### config.mk
export PLATFORM = asap7
export DESIGN_NAME = tlc_phase_scheduler_flat
export DESIGN_NICKNAME = d
export VERILOG_FILES = /design/src/rtl/tlc_pkg.sv /design/src/rtl/tlc_phase_scheduler_if.sv /design/src/rtl/tlc_rr_pick.sv /design/src/rtl/tlc_phase_scheduler.sv /design/src/flat_wrapper.sv
export SDC_FILE = /design/constraint.sdc
export NUM_CORES = 1
export LEC_CHECK = 0
export ABC_AREA = 1
export BUFFER_PORTS_ARGS = -buffer_cell BUFx2_ASAP7_75t_R
export CORE_MARGIN = 1
export CORE_UTILIZATION = 45
export CORNER = WC
export CTS_BUF_LIST = BUFx16f_ASAP7_75t_R
export CTS_CLUSTER_DIAMETER = 10
export DETAILED_ROUTE_END_ITERATION = 8
export GPL_ROUTABILITY_DRIVEN = 0
export HOLD_SLACK_MARGIN = 6.0
export PLACE_DENSITY_LB_ADDON = 0.25
export SYNTH_ARGS = -nofsm -noshare
export SYNTH_HDL_FRONTEND = slang
export SYNTH_SLANG_ARGS = --single-unit
### constraint.sdc
# times in ps, capacitances in fF
create_clock -name clock -period 850 [get_ports clock]
set_input_delay 85 -clock clock [delete_from_list [all_inputs] [get_ports clock]]
set_output_delay 85 -clock clock [all_outputs]
set_load 0.5 [all_outputs]
### src/rtl/tlc_pkg.sv
// Shared definitions for the intersection controller: lamp codes driven onto
// each approach and the phase encoding used by the phase scheduler.
package tlc_pkg;

   typedef logic [1:0] lamp_t;

   localparam lamp_t LAMP_RED    = 2'd0;
   localparam lamp_t LAMP_YELLOW = 2'd1;
   localparam lamp_t LAMP_GREEN  = 2'd2;

   typedef enum logic [1:0] {
      PH_GREEN   = 2'd0,
      PH_YELLOW  = 2'd1,
      PH_ALL_RED = 2'd2
   } phase_e;

   // Lamp code shown by the approach holding right-of-way in a given phase.
   function automatic lamp_t phase_lamp(input phase_e ph);
      lamp_t lamp;
      case (ph)
         PH_GREEN:  lamp = LAMP_GREEN;
         PH_YELLOW: lamp = LAMP_YELLOW;
         default:   lamp = LAMP_RED;
      endcase
      return lamp;
   endfunction

endpackage

### src/rtl/tlc_phase_scheduler_if.sv
// Request/preempt inputs and lamp/phase outputs of the phase scheduler.
// master = traffic-side driver of requests, slave = the scheduler itself.
interface tlc_phase_scheduler_if #(
   parameter int N_APPR = 4
);
   import tlc_pkg::*;

   localparam int IDX_W = (N_APPR > 1) ? $clog2(N_APPR) : 1;

   logic [N_APPR-1:0]   req;
   logic                preempt;
   logic [IDX_W-1:0]    preempt_dir;
   logic [2*N_APPR-1:0] lights;
   logic [IDX_W-1:0]    active;
   phase_e              phase;

   modport master (
      output req, preempt, preempt_dir,
      input  lights, active, phase
   );

   modport slave (
      input  req, preempt, preempt_dir,
      output lights, active, phase
   );

endinterface

### src/rtl/tlc_rr_pick.sv
// Combinational round-robin picker: first set bit of req_vec found by
// scanning upward from index start, wrapping at N.
module tlc_rr_pick #(
   parameter int N     = 4,
   parameter int IDX_W = 2
) (
   input  logic [N-1:0]     req_vec,
   input  logic [IDX_W-1:0] start,
   output logic [IDX_W-1:0] idx,
   output logic             valid
);

   logic [IDX_W:0]   sum_s;
   logic [IDX_W-1:0] pos_s;
   logic             hit_s;

   // Scan N positions starting at start; the first set bit wins.
   always_comb begin
      idx   = '0;
      valid = 1'b0;
      sum_s = '0;
      pos_s = '0;
      hit_s = 1'b0;
      for (int i = 0; i < N; i++) begin
         sum_s = {1'b0, start} + (IDX_W+1)'(i);
         sum_s = (sum_s >= (IDX_W+1)'(N)) ? (sum_s - (IDX_W+1)'(N)) : sum_s;
         pos_s = sum_s[IDX_W-1:0];
         hit_s = !valid && req_vec[pos_s];
         idx   = hit_s ? pos_s : idx;
         valid = valid | req_vec[pos_s];
      end
   end

endmodule

### src/rtl/tlc_phase_scheduler.sv
// Top-level phase sequencer: latches approach requests, serves them
// round-robin through green -> yellow -> all-red -> new green, with an
// emergency preempt that redirects the next green but never shortens
// yellow or all-red clearance.
module tlc_phase_scheduler
   import tlc_pkg::*;
#(
   parameter int N_APPR    = 4,
   parameter int CNT_W     = 8,
   parameter int MIN_GREEN = 4,
   parameter int MAX_GREEN = 16,
   parameter int YELLOW    = 3,
   parameter int ALL_RED   = 2
) (
   input logic                  clock,
   input logic                  clear,
   tlc_phase_scheduler_if.slave bus
);

   localparam int IDX_W = (N_APPR > 1) ? $clog2(N_APPR) : 1;

   localparam logic [N_APPR-1:0]   ONE_N      = {{(N_APPR-1){1'b0}}, 1'b1};
   localparam logic [CNT_W-1:0]    MIN_LAST   = CNT_W'(MIN_GREEN - 1);
   localparam logic [CNT_W-1:0]    MAX_LAST   = CNT_W'(MAX_GREEN - 1);
   localparam logic [CNT_W-1:0]    MAX_SAT    = CNT_W'(MAX_GREEN);
   localparam logic [CNT_W-1:0]    Y_LAST     = CNT_W'(YELLOW - 1);
   localparam logic [CNT_W-1:0]    AR_LAST    = CNT_W'(ALL_RED - 1);
   localparam logic [2*N_APPR-1:0] LIGHTS_RST = {{(2*N_APPR-2){1'b0}}, LAMP_GREEN};

   phase_e              phase_r,   phase_s;
   logic [IDX_W-1:0]    active_r,  active_s;
   logic [IDX_W-1:0]    target_r,  target_s;
   logic [CNT_W-1:0]    timer_r,   timer_s;
   logic [N_APPR-1:0]   pending_r, pending_s;
   logic [2*N_APPR-1:0] lights_r,  lights_s;

   logic [N_APPR-1:0]   onehot_active_s;
   logic [N_APPR-1:0]   req_masked_s;
   logic [N_APPR-1:0]   others_s;
   logic [IDX_W-1:0]    start_s;
   logic [IDX_W-1:0]    pick_idx_s;
   logic                pick_valid_s;
   logic                preempt_ok_s;
   logic                green_done_s;

   // Requests from other approaches, including this cycle's, and the search start.
   always_comb begin
      onehot_active_s = ONE_N << active_r;
      req_masked_s    = bus.req & ~onehot_active_s;
      others_s        = (pending_r & ~onehot_active_s) | req_masked_s;
      start_s         = (active_r == IDX_W'(N_APPR - 1)) ? '0 : (active_r + IDX_W'(1));
      preempt_ok_s    = bus.preempt && (int'(bus.preempt_dir) < N_APPR);
      green_done_s    = (timer_r >= MIN_LAST) &&
                        (!bus.req[active_r] || (timer_r >= MAX_LAST));
   end

   tlc_rr_pick #(
      .N     (N_APPR),
      .IDX_W (IDX_W)
   ) u_pick (
      .req_vec (others_s),
      .start   (start_s),
      .idx     (pick_idx_s),
      .valid   (pick_valid_s)
   );

   // Next phase, right-of-way, target, request latch and phase timer.
   always_comb begin
      phase_s   = phase_r;
      active_s  = active_r;
      target_s  = target_r;
      pending_s = pending_r;
      timer_s   = timer_r;
      case (phase_r)
         PH_GREEN: begin
            pending_s = pending_r | req_masked_s;
            if (preempt_ok_s) begin
               if (bus.preempt_dir != active_r) begin
                  phase_s  = PH_YELLOW;
                  target_s = bus.preempt_dir;
               end else begin
                  phase_s  = PH_GREEN;
               end
            end else if (green_done_s && pick_valid_s) begin
               phase_s  = PH_YELLOW;
               target_s = pick_idx_s;
            end else begin
               phase_s  = PH_GREEN;
            end
         end
         PH_YELLOW: begin
            pending_s = pending_r | bus.req;
            target_s  = preempt_ok_s ? bus.preempt_dir : target_r;
            if (timer_r == Y_LAST) begin
               phase_s = PH_ALL_RED;
            end else begin
               phase_s = PH_YELLOW;
            end
         end
         PH_ALL_RED: begin
            pending_s = pending_r | bus.req;
            target_s  = preempt_ok_s ? bus.preempt_dir : target_r;
            if (timer_r == AR_LAST) begin
               // The new approach's request is consumed by its own green.
               phase_s   = PH_GREEN;
               active_s  = target_s;
               pending_s = (pending_r | bus.req) & ~(ONE_N << target_s);
            end else begin
               phase_s   = PH_ALL_RED;
            end
         end
         default: begin
            // Unknown phase code: fall back to full clearance.
            phase_s = PH_ALL_RED;
         end
      endcase

      if (phase_s != phase_r) begin
         timer_s = '0;
      end else if ((phase_r == PH_GREEN) && (timer_r >= MAX_SAT)) begin
         timer_s = MAX_SAT;
      end else begin
         timer_s = timer_r + CNT_W'(1);
      end
   end

   // Lamp codes for the next state, so lights change with the phase register.
   always_comb begin
      lights_s = '0;
      for (int i = 0; i < N_APPR; i++) begin
         lights_s[2*i +: 2] = (active_s == IDX_W'(i)) ? phase_lamp(phase_s) : LAMP_RED;
      end
   end

   // State and output registers.
   always_ff @(posedge clock or posedge clear) begin
      if (clear) begin
         phase_r   <= PH_GREEN;
         active_r  <= '0;
         target_r  <= '0;
         timer_r   <= '0;
         pending_r <= '0;
         lights_r  <= LIGHTS_RST;
      end else begin
         phase_r   <= phase_s;
         active_r  <= active_s;
         target_r  <= target_s;
         timer_r   <= timer_s;
         pending_r <= pending_s;
         lights_r  <= lights_s;
      end
   end

   assign bus.lights = lights_r;
   assign bus.active = active_r;
   assign bus.phase  = phase_r;

endmodule

### src/flat_wrapper.sv
// flat-port wrapper written by rule: the top's interface ports become plain ports
module tlc_phase_scheduler_flat import tlc_pkg::*;
#(
   parameter int N_APPR    = 4,
   parameter int CNT_W     = 8,
   parameter int MIN_GREEN = 4,
   parameter int MAX_GREEN = 16,
   parameter int YELLOW    = 3,
   parameter int ALL_RED   = 2
)
  (clock, clear, bus_req, bus_preempt, bus_preempt_dir, bus_lights, bus_active, bus_phase);
  tlc_phase_scheduler_if #(.N_APPR(N_APPR)) bus_i ();
  input logic clock;
  input logic clear;
  input wire logic [$bits(bus_i.req)-1:0] bus_req;
  input wire logic [$bits(bus_i.preempt)-1:0] bus_preempt;
  input wire logic [$bits(bus_i.preempt_dir)-1:0] bus_preempt_dir;
  output wire logic [$bits(bus_i.lights)-1:0] bus_lights;
  output wire logic [$bits(bus_i.active)-1:0] bus_active;
  output wire logic [$bits(bus_i.phase)-1:0] bus_phase;
  assign bus_i.req = bus_req;
  assign bus_i.preempt = bus_preempt;
  assign bus_i.preempt_dir = bus_preempt_dir;
  assign bus_lights = bus_i.lights;
  assign bus_active = bus_i.active;
  assign bus_phase = bus_i.phase;
  tlc_phase_scheduler #(.N_APPR(N_APPR), .CNT_W(CNT_W), .MIN_GREEN(MIN_GREEN), .MAX_GREEN(MAX_GREEN), .YELLOW(YELLOW), .ALL_RED(ALL_RED)) u_core (.clock(clock), .clear(clear), .bus(bus_i));
endmodule
==> out/metrics.csv, run 1 <==
stage,metric,value,unit
clock_network,CTS hold repair buffers,0,
synthesis,area fraction of the dominant cell type after synthesis,31.11,%
synthesis,top post-synthesis cells by area,"DFFASRHQNx1, NOR2x1, NAND2x1",
drt,DRT iter0 DRCs,42,
drt,M2 Wirelength,214,um
timing,Relative slew margins,41.87,%
timing,Final Hold Fails,0,
placed_design,DP Area,35.30,sq um
critical_path,crit path kind,reg2reg,
placed_design,pre-CTS WS,288.3,ps
drt,Vias,2082,
floorplan,core box area,67.36,sq um
grt,first-pass GRT wire length,888,um
synthesis,"Distinct cells, synth",28,
drt,wire length on M4,25,um
critical_path,CP Max Fanout,11,
job,max-cap violations,0,
floorplan,Site Rows,30,
synthesis,most frequent cell after synthesis,INVx1,
synthesis,commonest cells in the synthesized netlist,"INVx1, NOR2x1, NAND2x1, DFFASRHQNx1, AOI21x1",
placed_design,Port Buffer Count,20,
timing,Slew Limit Fails,0,
drt,DR vias/cell,5.673,
timing,setup TNS,0,ps
layout,Finished Cell Area,36.33,sq um
pwr,cell leakage power,0.3458,uW
floorplan,# IOs,21,
timing,final setup vio count,0,
clock_network,CTS tree,done,
critical_path,reg2reg end,u_core.bus.lights[2]$_DFF_PP0_,
synthesis,ys async rst share,100.0,%
synthesis,post-synthesis cell count,261,
layout,Filler Cell Count,388,
floorplan,Die Y,10.39,um
timing,highest clock rate,1783,MHz
timing,Worst Tran Pin Value,186.0,ps
critical_path,CP startpoint,u_core.bus.active[1]$_DFF_PP0_,
clock_network,CTS resizes,0,
critical_path,crit path DAT,582,ps
drt,Detail Route Antenna Nets,0,
timing,slack of the critical path,289.2,ps
critical_path,Required @ worst endpoint,871,ps
drt,drt pass-1 iters,2,
floorplan,die footprint,108.0,sq um
drt,Residual DRC,0,
clock_network,postcts setup bufs,0,
timing,Worst Skew,3.408,ps
worst_hold_path,hold path depth,3,
timing,fin crit period,560.8,ps
timing,RSZ-0062 raised after global routing,false,
critical_path,Reg2Reg Depth,9,
clock_network,CTS Buf Count,3,
synthesis,Synth Register Bits,26,
outcome,status,completed,
clock_network,Clock Latency Late Sink,52,ps
layout,share of post-route cells with drive strength above 1,19.22,%
floorplan,Starting Density,47.03,%
synthesis,Synth Flop Type,DFFASRHQNx1,
placed_design,HPWL after DPL,430.3,um
grt,global route overflow,0,
critical_path,crit path capture,u_core.bus.lights[2]$_DFF_PP0_,
pwr,pwr/cell area,6496,nW/um^2
synthesis,"Warnings, synthesis",1,
critical_path,Critical R2R Launch,u_core.bus.active[1]$_DFF_PP0_,
grt,vias in the first global route,1980,
timing,Final Cycle Share,65.98,%
pwr,power after layout,236.0,uW
synthesis,sequential fraction of the synthesis area,31.11,%
drt,drt total wl,523,um
layout,NumNets Final,317,
critical_path,Reg2Reg Setup Slack,289,ps
synthesis,Mapped Area,31.68,sq um
critical_path,critical path startpoint category,flop,
worst_hold_path,HP Class,reg2reg,
synthesis,cell taking the most area after synthesis,DFFASRHQNx1,
drt,Routed WL per cell,1.425,um
clock_network,# H-tree levels,1,
drt,WL M3,274,um
layout,Layout area overhead,14.68,%
floorplan,Die W,10.39,um
pwr,VDD IR max,0.002206,V
grt,Tot GR Track Use,6.202,%
synthesis,average footprint of a synthesized cell,0.1214,sq um
clock_network,Max Root-Sink Buffers,2,
layout,Antenna diodes,0,
grt,largest net degree at the start of global routing,27,
clock_network,sink count of the clock tree,26,
clock_network,root buffer cell,BUFx16f,
clock_network,"CTS clk-pin slew, worst paths",17,ps
critical_path,CP endpoint kind,flop,
layout,fin util,53.94,%
[per-layer routing]
metal / part of all wire, % / track usage [%]
M2: 41 / 14.37
M3: 52 / 13.27
M4: 4.8 / 1.004
M5: 1.7 / 1.122
M6: 0 / 0
M7: 0 / 0
[cell families after synthesis]
logic type | share of synthesized area, %
simple gates | 35.66
compound gates | 20.75
buf+inv | 9.756
flops | 31.11
xor+xnor | 2.577
other cells | 0.1381
[power breakdown]
| group | switching, uW | total, uW | internal (uW) | leakage, uW |
|---|---|---|---|---|
| Clock | 10.3 | 29.8 | 19.5 | 0.0223 |
| Sequential | 9.06 | 48.2 | 39.1 | 0.0572 |
| Combinational | 98.0 | 158 | 59.8 | 0.266 |
| Total | 117 | 236 | 118 | 0.346 |
[worst min path at each step]
stage	startpoint	to
4_1_cts	u_core.target_r[1]$_DFFE_PP0P_	u_core.target_r[1]$_DFFE_PP0P_
3_3_place_gp	u_core.target_r[0]$_DFFE_PP0P_	u_core.target_r[0]$_DFFE_PP0P_
6_report	u_core.target_r[1]$_DFFE_PP0P_	u_core.target_r[1]$_DFFE_PP0P_
2_1_floorplan	u_core.target_r[0]$_DFFE_PP0P_	u_core.target_r[0]$_DFFE_PP0P_
3_5_place_dp	u_core.target_r[0]$_DFFE_PP0P_	u_core.target_r[0]$_DFFE_PP0P_
5_1_grt	u_core.target_r[1]$_DFFE_PP0P_	u_core.target_r[1]$_DFFE_PP0P_
[registers in the layout, summed over array words and instances (netlist names)]
signal and flops:
u_core.bus.lights 8, u_core.timer_r 8, u_core.target_r 2, u_core.bus.active 2, u_core.bus.phase 2, u_core.pending_r 4
[per-stage QoR]
| stage | hold slack, ps | cells |
|---|---|---|
| 2_1_floorplan | 92.50 | 286 |
| 5_1_grt | 106.2 | 367 |
| 6_report | 100.7 | 367 |
| 3_3_place_gp | 98.07 | 363 |
| 3_5_place_dp | 98.68 | 363 |
| 4_1_cts | 102.5 | 367 |
[placed cells by master (no fill, tap or decap), types with 6 or more instances in the layout]
cell type / n
AO21x1: 7
INVx1: 46
DFFASRHQNx1: 26
NAND2x1: 39
OAI21x1: 21
BUFx2: 22
TIEHIx1: 26
NOR2x1: 40
AND2x2: 17
AND3x1: 6
AOI21x1: 23
[cell type report]
cell class	instances	area (sq um)	share of cell area, %
Clock buffer	3	0.9623	2.648
Clock inverter	1	0.07290	0.2006
Inverter	48	2.260	6.220
Multi-Input combinational cell	181	18.69	51.44
Sequential cell	26	9.856	27.13
Tap cell	60	1.750	4.815
Tie cell	26	1.137	3.130
Timing Repair Buffer	22	1.604	4.414
[critical path, cell delays in order, from the launching register on]
cell,delay (ps)
DFFASRHQNx1,161
INVx2,65
NOR2x1,35
NAND2x1,21
NAND2x1,20
NOR2x1,39
NAND3x2,47
NAND2x2,21
OAI21x1,67
AND2x2,48
(Power assumes the default switching activity.)
==> inputs of run 2 (changes only) <==
==> constraint.sdc (replaced) <==
# times in ps, capacitances in fF
create_clock -name clock -period 590 [get_ports clock]
set_input_delay 59 -clock clock [delete_from_list [all_inputs] [get_ports clock]]
set_output_delay 59 -clock clock [all_outputs]
set_load 0.5 [all_outputs]
==> run 2 against run 1 <==
Compared with the run above:
- non-clock buffer count rose by 2
- worst hold slack worse by 34 ps
- clock power rose by 43%
- critical path depth increased by 1
- register-to-register slack got worse by 220 ps
- count of clock-buffer cells in the layout unchanged
- first-iteration DRC count decreased by 19%
==> out/metrics.csv, run 2 (synthesis gave the netlist of run 1 again) <==
stage,metric,value,unit
outcome,status,completed,
floorplan,Die W,10.39,um
layout,"most common cell after layout, fill and taps aside",INVx1,
floorplan,Site Rows,30,
clock_network,root buffer cell,BUFx16f,
critical_path,critical path startpoint category,flop,
grt,Tot GR Track Use,6.300,%
grt,first-pass GRT wire length,905,um
timing,final setup vio count,0,
drt,Residual DRC,0,
critical_path,Worst path slowest cell,DFFASRHQNx1,
clock_network,"CTS clk-pin slew, worst paths",17,ps
pwr,Flop pwr share,20.1,%
critical_path,Crit path largest cell delay,80,ps
pwr,VDD IR max,0.002674,V
timing,Worst Tran Pin Value,224.6,ps
pwr,cell leakage power,0.3482,uW
floorplan,die footprint,108.0,sq um
timing,Worst Skew,2.451,ps
pwr,switching pwr,169.9,uW
critical_path,"Cell Chain, Critical Path",BUFx3 -> INVx11 -> NOR2x1 -> NAND2x1 -> NAND2x1 -> NOR2x1 -> NAND3x2 -> NAND2x2 -> OAI21x1 -> AND2x2,
layout,most frequent cells in the layout,"INVx1, NOR2x1, NAND2x1, DFFASRHQNx1, TIEHIx1",
clock_network,# H-tree levels,1,
timing,Relative slew margins,29.82,%
worst_hold_path,HP Class,in2async,
placed_design,Port Buffer Count,20,
drt,Vias,2123,
job,max-cap violations,0,
layout,Antenna diodes,0,
clock_network,CTS Buf Count,3,
placed_design,HPWL after DPL,446.8,um
floorplan,Die Y,10.39,um
pwr,Comb pwr share,67.4,%
clock_network,postcts setup bufs,0,
clock_network,Max Root-Sink Buffers,2,
floorplan,# IOs,21,
clock_network,Clock Latency Late Sink,52,ps
drt,Detail Route Antenna Nets,0,
timing,Final Cycle Share,88.65,%
drt,drt pass-1 iters,4,
critical_path,CP startpoint,u_core.bus.active[0]$_DFF_PP0_,
timing,Slew Limit Fails,0,
timing,fin crit period,523.1,ps
layout,share of post-route cells with drive strength above 1,19.74,%
drt,drt total wl,534,um
pwr,pwr/cell area,9360,nW/um^2
layout,Layout area overhead,15.19,%
pwr,Clock Power Share,12.5,%
clock_network,CTS tree,done,
critical_path,Required @ worst endpoint,613,ps
grt,largest net degree at the start of global routing,19,
timing,highest clock rate,1912,MHz
drt,Routed WL per cell,1.447,um
critical_path,crit path DAT,546,ps
critical_path,Critical R2R Launch,u_core.bus.active[0]$_DFF_PP0_,
pwr,switch share,49.74,%
critical_path,crit path kind,reg2reg,
drt,DR vias/cell,5.753,
critical_path,CP endpoint kind,flop,
drt,DRT iter0 DRCs,34,
critical_path,crit path capture,u_core.bus.lights[4]$_DFF_PP0_,
timing,setup TNS,0,ps
clock_network,CTS resizes,0,
clock_network,CTS hold repair buffers,0,
grt,global route overflow,0,
timing,Final Hold Fails,0,
critical_path,CP Max Fanout,18,
grt,vias in the first global route,2080,
critical_path,Reg2Reg Setup Slack,67,ps
floorplan,Starting Density,47.03,%
timing,RSZ-0062 raised after global routing,false,
pwr,Int Power,171.3,uW
clock_network,sink count of the clock tree,26,
floorplan,core box area,67.36,sq um
layout,NumNets Final,319,
critical_path,reg2reg end,u_core.bus.lights[4]$_DFF_PP0_,
pwr,power after layout,341.6,uW
critical_path,Reg2Reg Depth,10,
## run 2: changes by cell type in the layout (fill, tap and decap cells not counted), sizes merged
cell,change
BUF,+2
## run 2: area by class of cell
type	count	area, sq um
Fill cell	386	30.87
Clock buffer	3	0.9623
Timing Repair Buffer	24	1.764
Tie cell	26	1.137
Multi-Input combinational cell	181	18.69
Inverter	48	2.260
Clock inverter	1	0.07290
Sequential cell	26	9.856
Tap cell	60	1.750
## run 2: worst min-delay path by stage
stage / end
3_3_place_gp: u_core.target_r[0]$_DFFE_PP0P_
3_5_place_dp: u_core.target_r[0]$_DFFE_PP0P_
6_report: u_core.bus.phase[1]$_DFF_PP0_
5_1_grt: u_core.bus.phase[1]$_DFF_PP0_
2_1_floorplan: u_core.target_r[0]$_DFFE_PP0P_
4_1_cts: u_core.bus.phase[1]$_DFF_PP0_
## run 2: per-layer routing
metal,GRT usage [%],wire length [um],up-vias,part of all wire [%]
M3,13.69,280,65,52
M2,13.79,210,1160,39
M1,-,-,878,-
M4,1.190,29,20,5.4
M5,1.586,13,0,2.4
M7,0,0,-,0
M6,0,0,0,0
## run 2: through the flow
step	cell area [sq um]	hold WS [ps]	setup slack [ps]	util, %	std cells
after floorplan	32.78	92.50	145.7	-	286
after global placement	35.46	98.49	78.95	52.64	365
after detailed placement	35.46	97.84	69.95	52.64	365
after CTS	36.49	67.26	69.89	54.18	369
after global routing	36.49	73.95	45.82	54.18	369
final	36.49	66.24	66.95	54.18	369
## run 2: power groups by stage
stage	Clock [uW]	Sequential [uW]	Combinational [uW]
final	42.7	68.7	230
after global routing	44.1	69.7	244
after CTS	43.2	68.8	232
after detailed placement	0	69.3	231
after global placement	0	69.3	229
after floorplan	0	66.1	213
## run 2: worst max-delay path, delay by kind of cell (launching register included)
family	cells	cell delay, ps
AOI/OAI and AO/OA	1	69
buffers and inverters	2	108
DFF	1	80
and+or+nand+nor	7	228
==> inputs of run 3 (changes only) <==
==> constraint.sdc (replaced) <==
# times in ps, capacitances in fF
create_clock -name clock -period 487 [get_ports clock]
set_input_delay 48.7 -clock clock [delete_from_list [all_inputs] [get_ports clock]]
set_output_delay 48.7 -clock clock [all_outputs]
set_load 0.5 [all_outputs]
==> run 3 against run 2 <==
Compared with the run above:
- sequential share of layout area shrank 0.20 points
- utilization grew 0.41 points
- critical path depth shrank 1
- largest power group unchanged
- worst setup slack lost 49 ps
- critical path type unchanged
- critical endpoint is now u_core.bus.lights[1]$_DFF_PP1_
- total power grew 22%
- flip-flop and latch count is the same
- clock skew grew 0.54 ps
- die area is the same
- via count grew 3.1%
==> out/metrics.csv, run 3 (synthesis gave the netlist of run 1 again) <==
stage,metric,value,unit
clock_network,CTS resizes,0,
layout,NumNets Final,321,
placed_design,DP Area,35.74,sq um
clock_network,Clock Latency Late Sink,52,ps
layout,Antenna diodes,0,
clock_network,CTS hold repair buffers,0,
timing,RSZ-0062 raised after global routing,false,
grt,Tot GR Track Use,6.345,%
critical_path,reg2reg end,u_core.bus.lights[1]$_DFF_PP1_,
drt,DR vias/cell,5.900,
floorplan,Die W,10.39,um
timing,highest clock rate,2133,MHz
drt,Detail Route Antenna Nets,0,
layout,share of post-route cells with drive strength above 1,20.26,%
pwr,VDD IR max,0.003006,V
grt,first-pass GRT wire length,912,um
placed_design,Port Buffer Count,20,
grt,largest net degree at the start of global routing,19,
timing,Relative slew margins,39.73,%
floorplan,Starting Density,47.03,%
drt,WL M3,284,um
critical_path,CP endpoint kind,flop,
critical_path,crit path kind,reg2reg,
drt,drt pass-1 iters,3,
timing,Worst Skew,2.988,ps
timing,fin crit period,468.9,ps
timing,Slew Limit Fails,0,
timing,Final Hold Fails,0,
critical_path,critical path startpoint category,flop,
clock_network,Max Root-Sink Buffers,2,
drt,DRT iter0 DRCs,24,
layout,Layout area overhead,16.06,%
grt,global route overflow,0,
grt,vias in the first global route,2047,
timing,setup TNS,0,ps
drt,wire length on M4,29,um
pwr,cell leakage power,0.3542,uW
drt,M2 Wirelength,216,um
layout,Finished Cell Area,36.77,sq um
clock_network,root buffer cell,BUFx16f,
drt,Vias,2189,
floorplan,Site Rows,30,
drt,drt total wl,543,um
clock_network,CTS Buf Count,3,
layout,fin util,54.59,%
critical_path,Reg2Reg Setup Slack,18,ps
clock_network,CTS tree,done,
worst_hold_path,HP Class,in2async,
layout,most frequent cells in the layout,"INVx1, NOR2x1, NAND2x1, DFFASRHQNx1, TIEHIx1",
timing,final setup vio count,0,
floorplan,core box area,67.36,sq um
floorplan,Die Y,10.39,um
critical_path,Critical R2R Launch,u_core.bus.active[0]$_DFF_PP0_,
job,max-cap violations,0,
clock_network,postcts setup bufs,0,
drt,Routed WL per cell,1.464,um
placed_design,HPWL after DPL,453.2,um
timing,final hold slack,46.95,ps
drt,Residual DRC,0,
critical_path,Required @ worst endpoint,530,ps
timing,Worst Tran Pin Value,192.9,ps
critical_path,Reg2Reg Depth,9,
floorplan,die footprint,108.0,sq um
critical_path,crit path DAT,512,ps
pwr,pwr/cell area,11360,nW/um^2
layout,"most common cell after layout, fill and taps aside",INVx1,
clock_network,sink count of the clock tree,26,
critical_path,CP Max Fanout,18,
clock_network,# H-tree levels,1,
pwr,power after layout,417.7,uW
timing,Final Cycle Share,96.28,%
clock_network,"CTS clk-pin slew, worst paths",17,ps
outcome,status,completed,
floorplan,# IOs,21,
## run 3: changes by cell type in the layout (fill, tap and decap cells not counted), sizes merged
cell and delta:
BUF +2
## run 3: critical path: stages, from the launching register on
cell and delay, ps:
DFFASRHQNx1 90, BUFx6f 52, XNOR2x1 57, OAI21x1 39
AND2x4 43, NAND3x2 26, NAND2x2 21, OAI21x1 45
BUFx2 56, NOR3x1 21
## run 3: routing by layer
layer / up-vias / global-route usage (%) / part of all wire [%]
M6: 0 / 0 / 0
M2: 1214 / 14.23 / 40
M5: 0 / 1.586 / 2.4
M3: 74 / 13.27 / 52
M1: 882 / - / -
M7: - / 0 / 0
M4: 19 / 1.525 / 5.3
## run 3: cell type report
| class | count | area, sq um |
|---|---|---|
| Inverter | 48 | 2.260 |
| Sequential cell | 26 | 9.856 |
| Fill cell | 365 | 30.59 |
| Multi-Input combinational cell | 181 | 18.69 |
| Tap cell | 60 | 1.750 |
| Clock buffer | 3 | 0.9623 |
| Tie cell | 26 | 1.137 |
| Timing Repair Buffer | 26 | 2.041 |
| Clock inverter | 1 | 0.07290 |
## run 3: how the worst max path moves through the flow
stage / startpoint / endpoint
floorplan: u_core.bus.active[1]$_DFF_PP0_ / u_core.bus.lights[0]$_DFF_PP0_
global placement: u_core.bus.active[0]$_DFF_PP0_ / u_core.bus.lights[1]$_DFF_PP1_
detailed placement: u_core.bus.active[0]$_DFF_PP0_ / u_core.bus.lights[1]$_DFF_PP1_
CTS: u_core.bus.active[0]$_DFF_PP0_ / u_core.bus.lights[1]$_DFF_PP1_
global route: u_core.bus.active[0]$_DFF_PP0_ / u_core.bus.lights[7]$_DFF_PP0_
finish: u_core.bus.active[0]$_DFF_PP0_ / u_core.bus.lights[1]$_DFF_PP1_
## run 3: where the power goes
group | switching (uW) | internal, uW | leakage [uW]
Clock | 18.6 | 34.1 | 0.0223
Combinational | 176 | 108 | 0.275
Sequential | 12.1 | 68.2 | 0.0572
Total | 207 | 211 | 0.354
## run 3: per-stage QoR
step | instances | setup WS [ps]
after floorplan | 286 | 42.73
final | 371 | 18.13
after detailed placement | 367 | 18.22
after global placement | 367 | 21.61
after global routing | 371 | 2.110
after CTS | 371 | 21.04
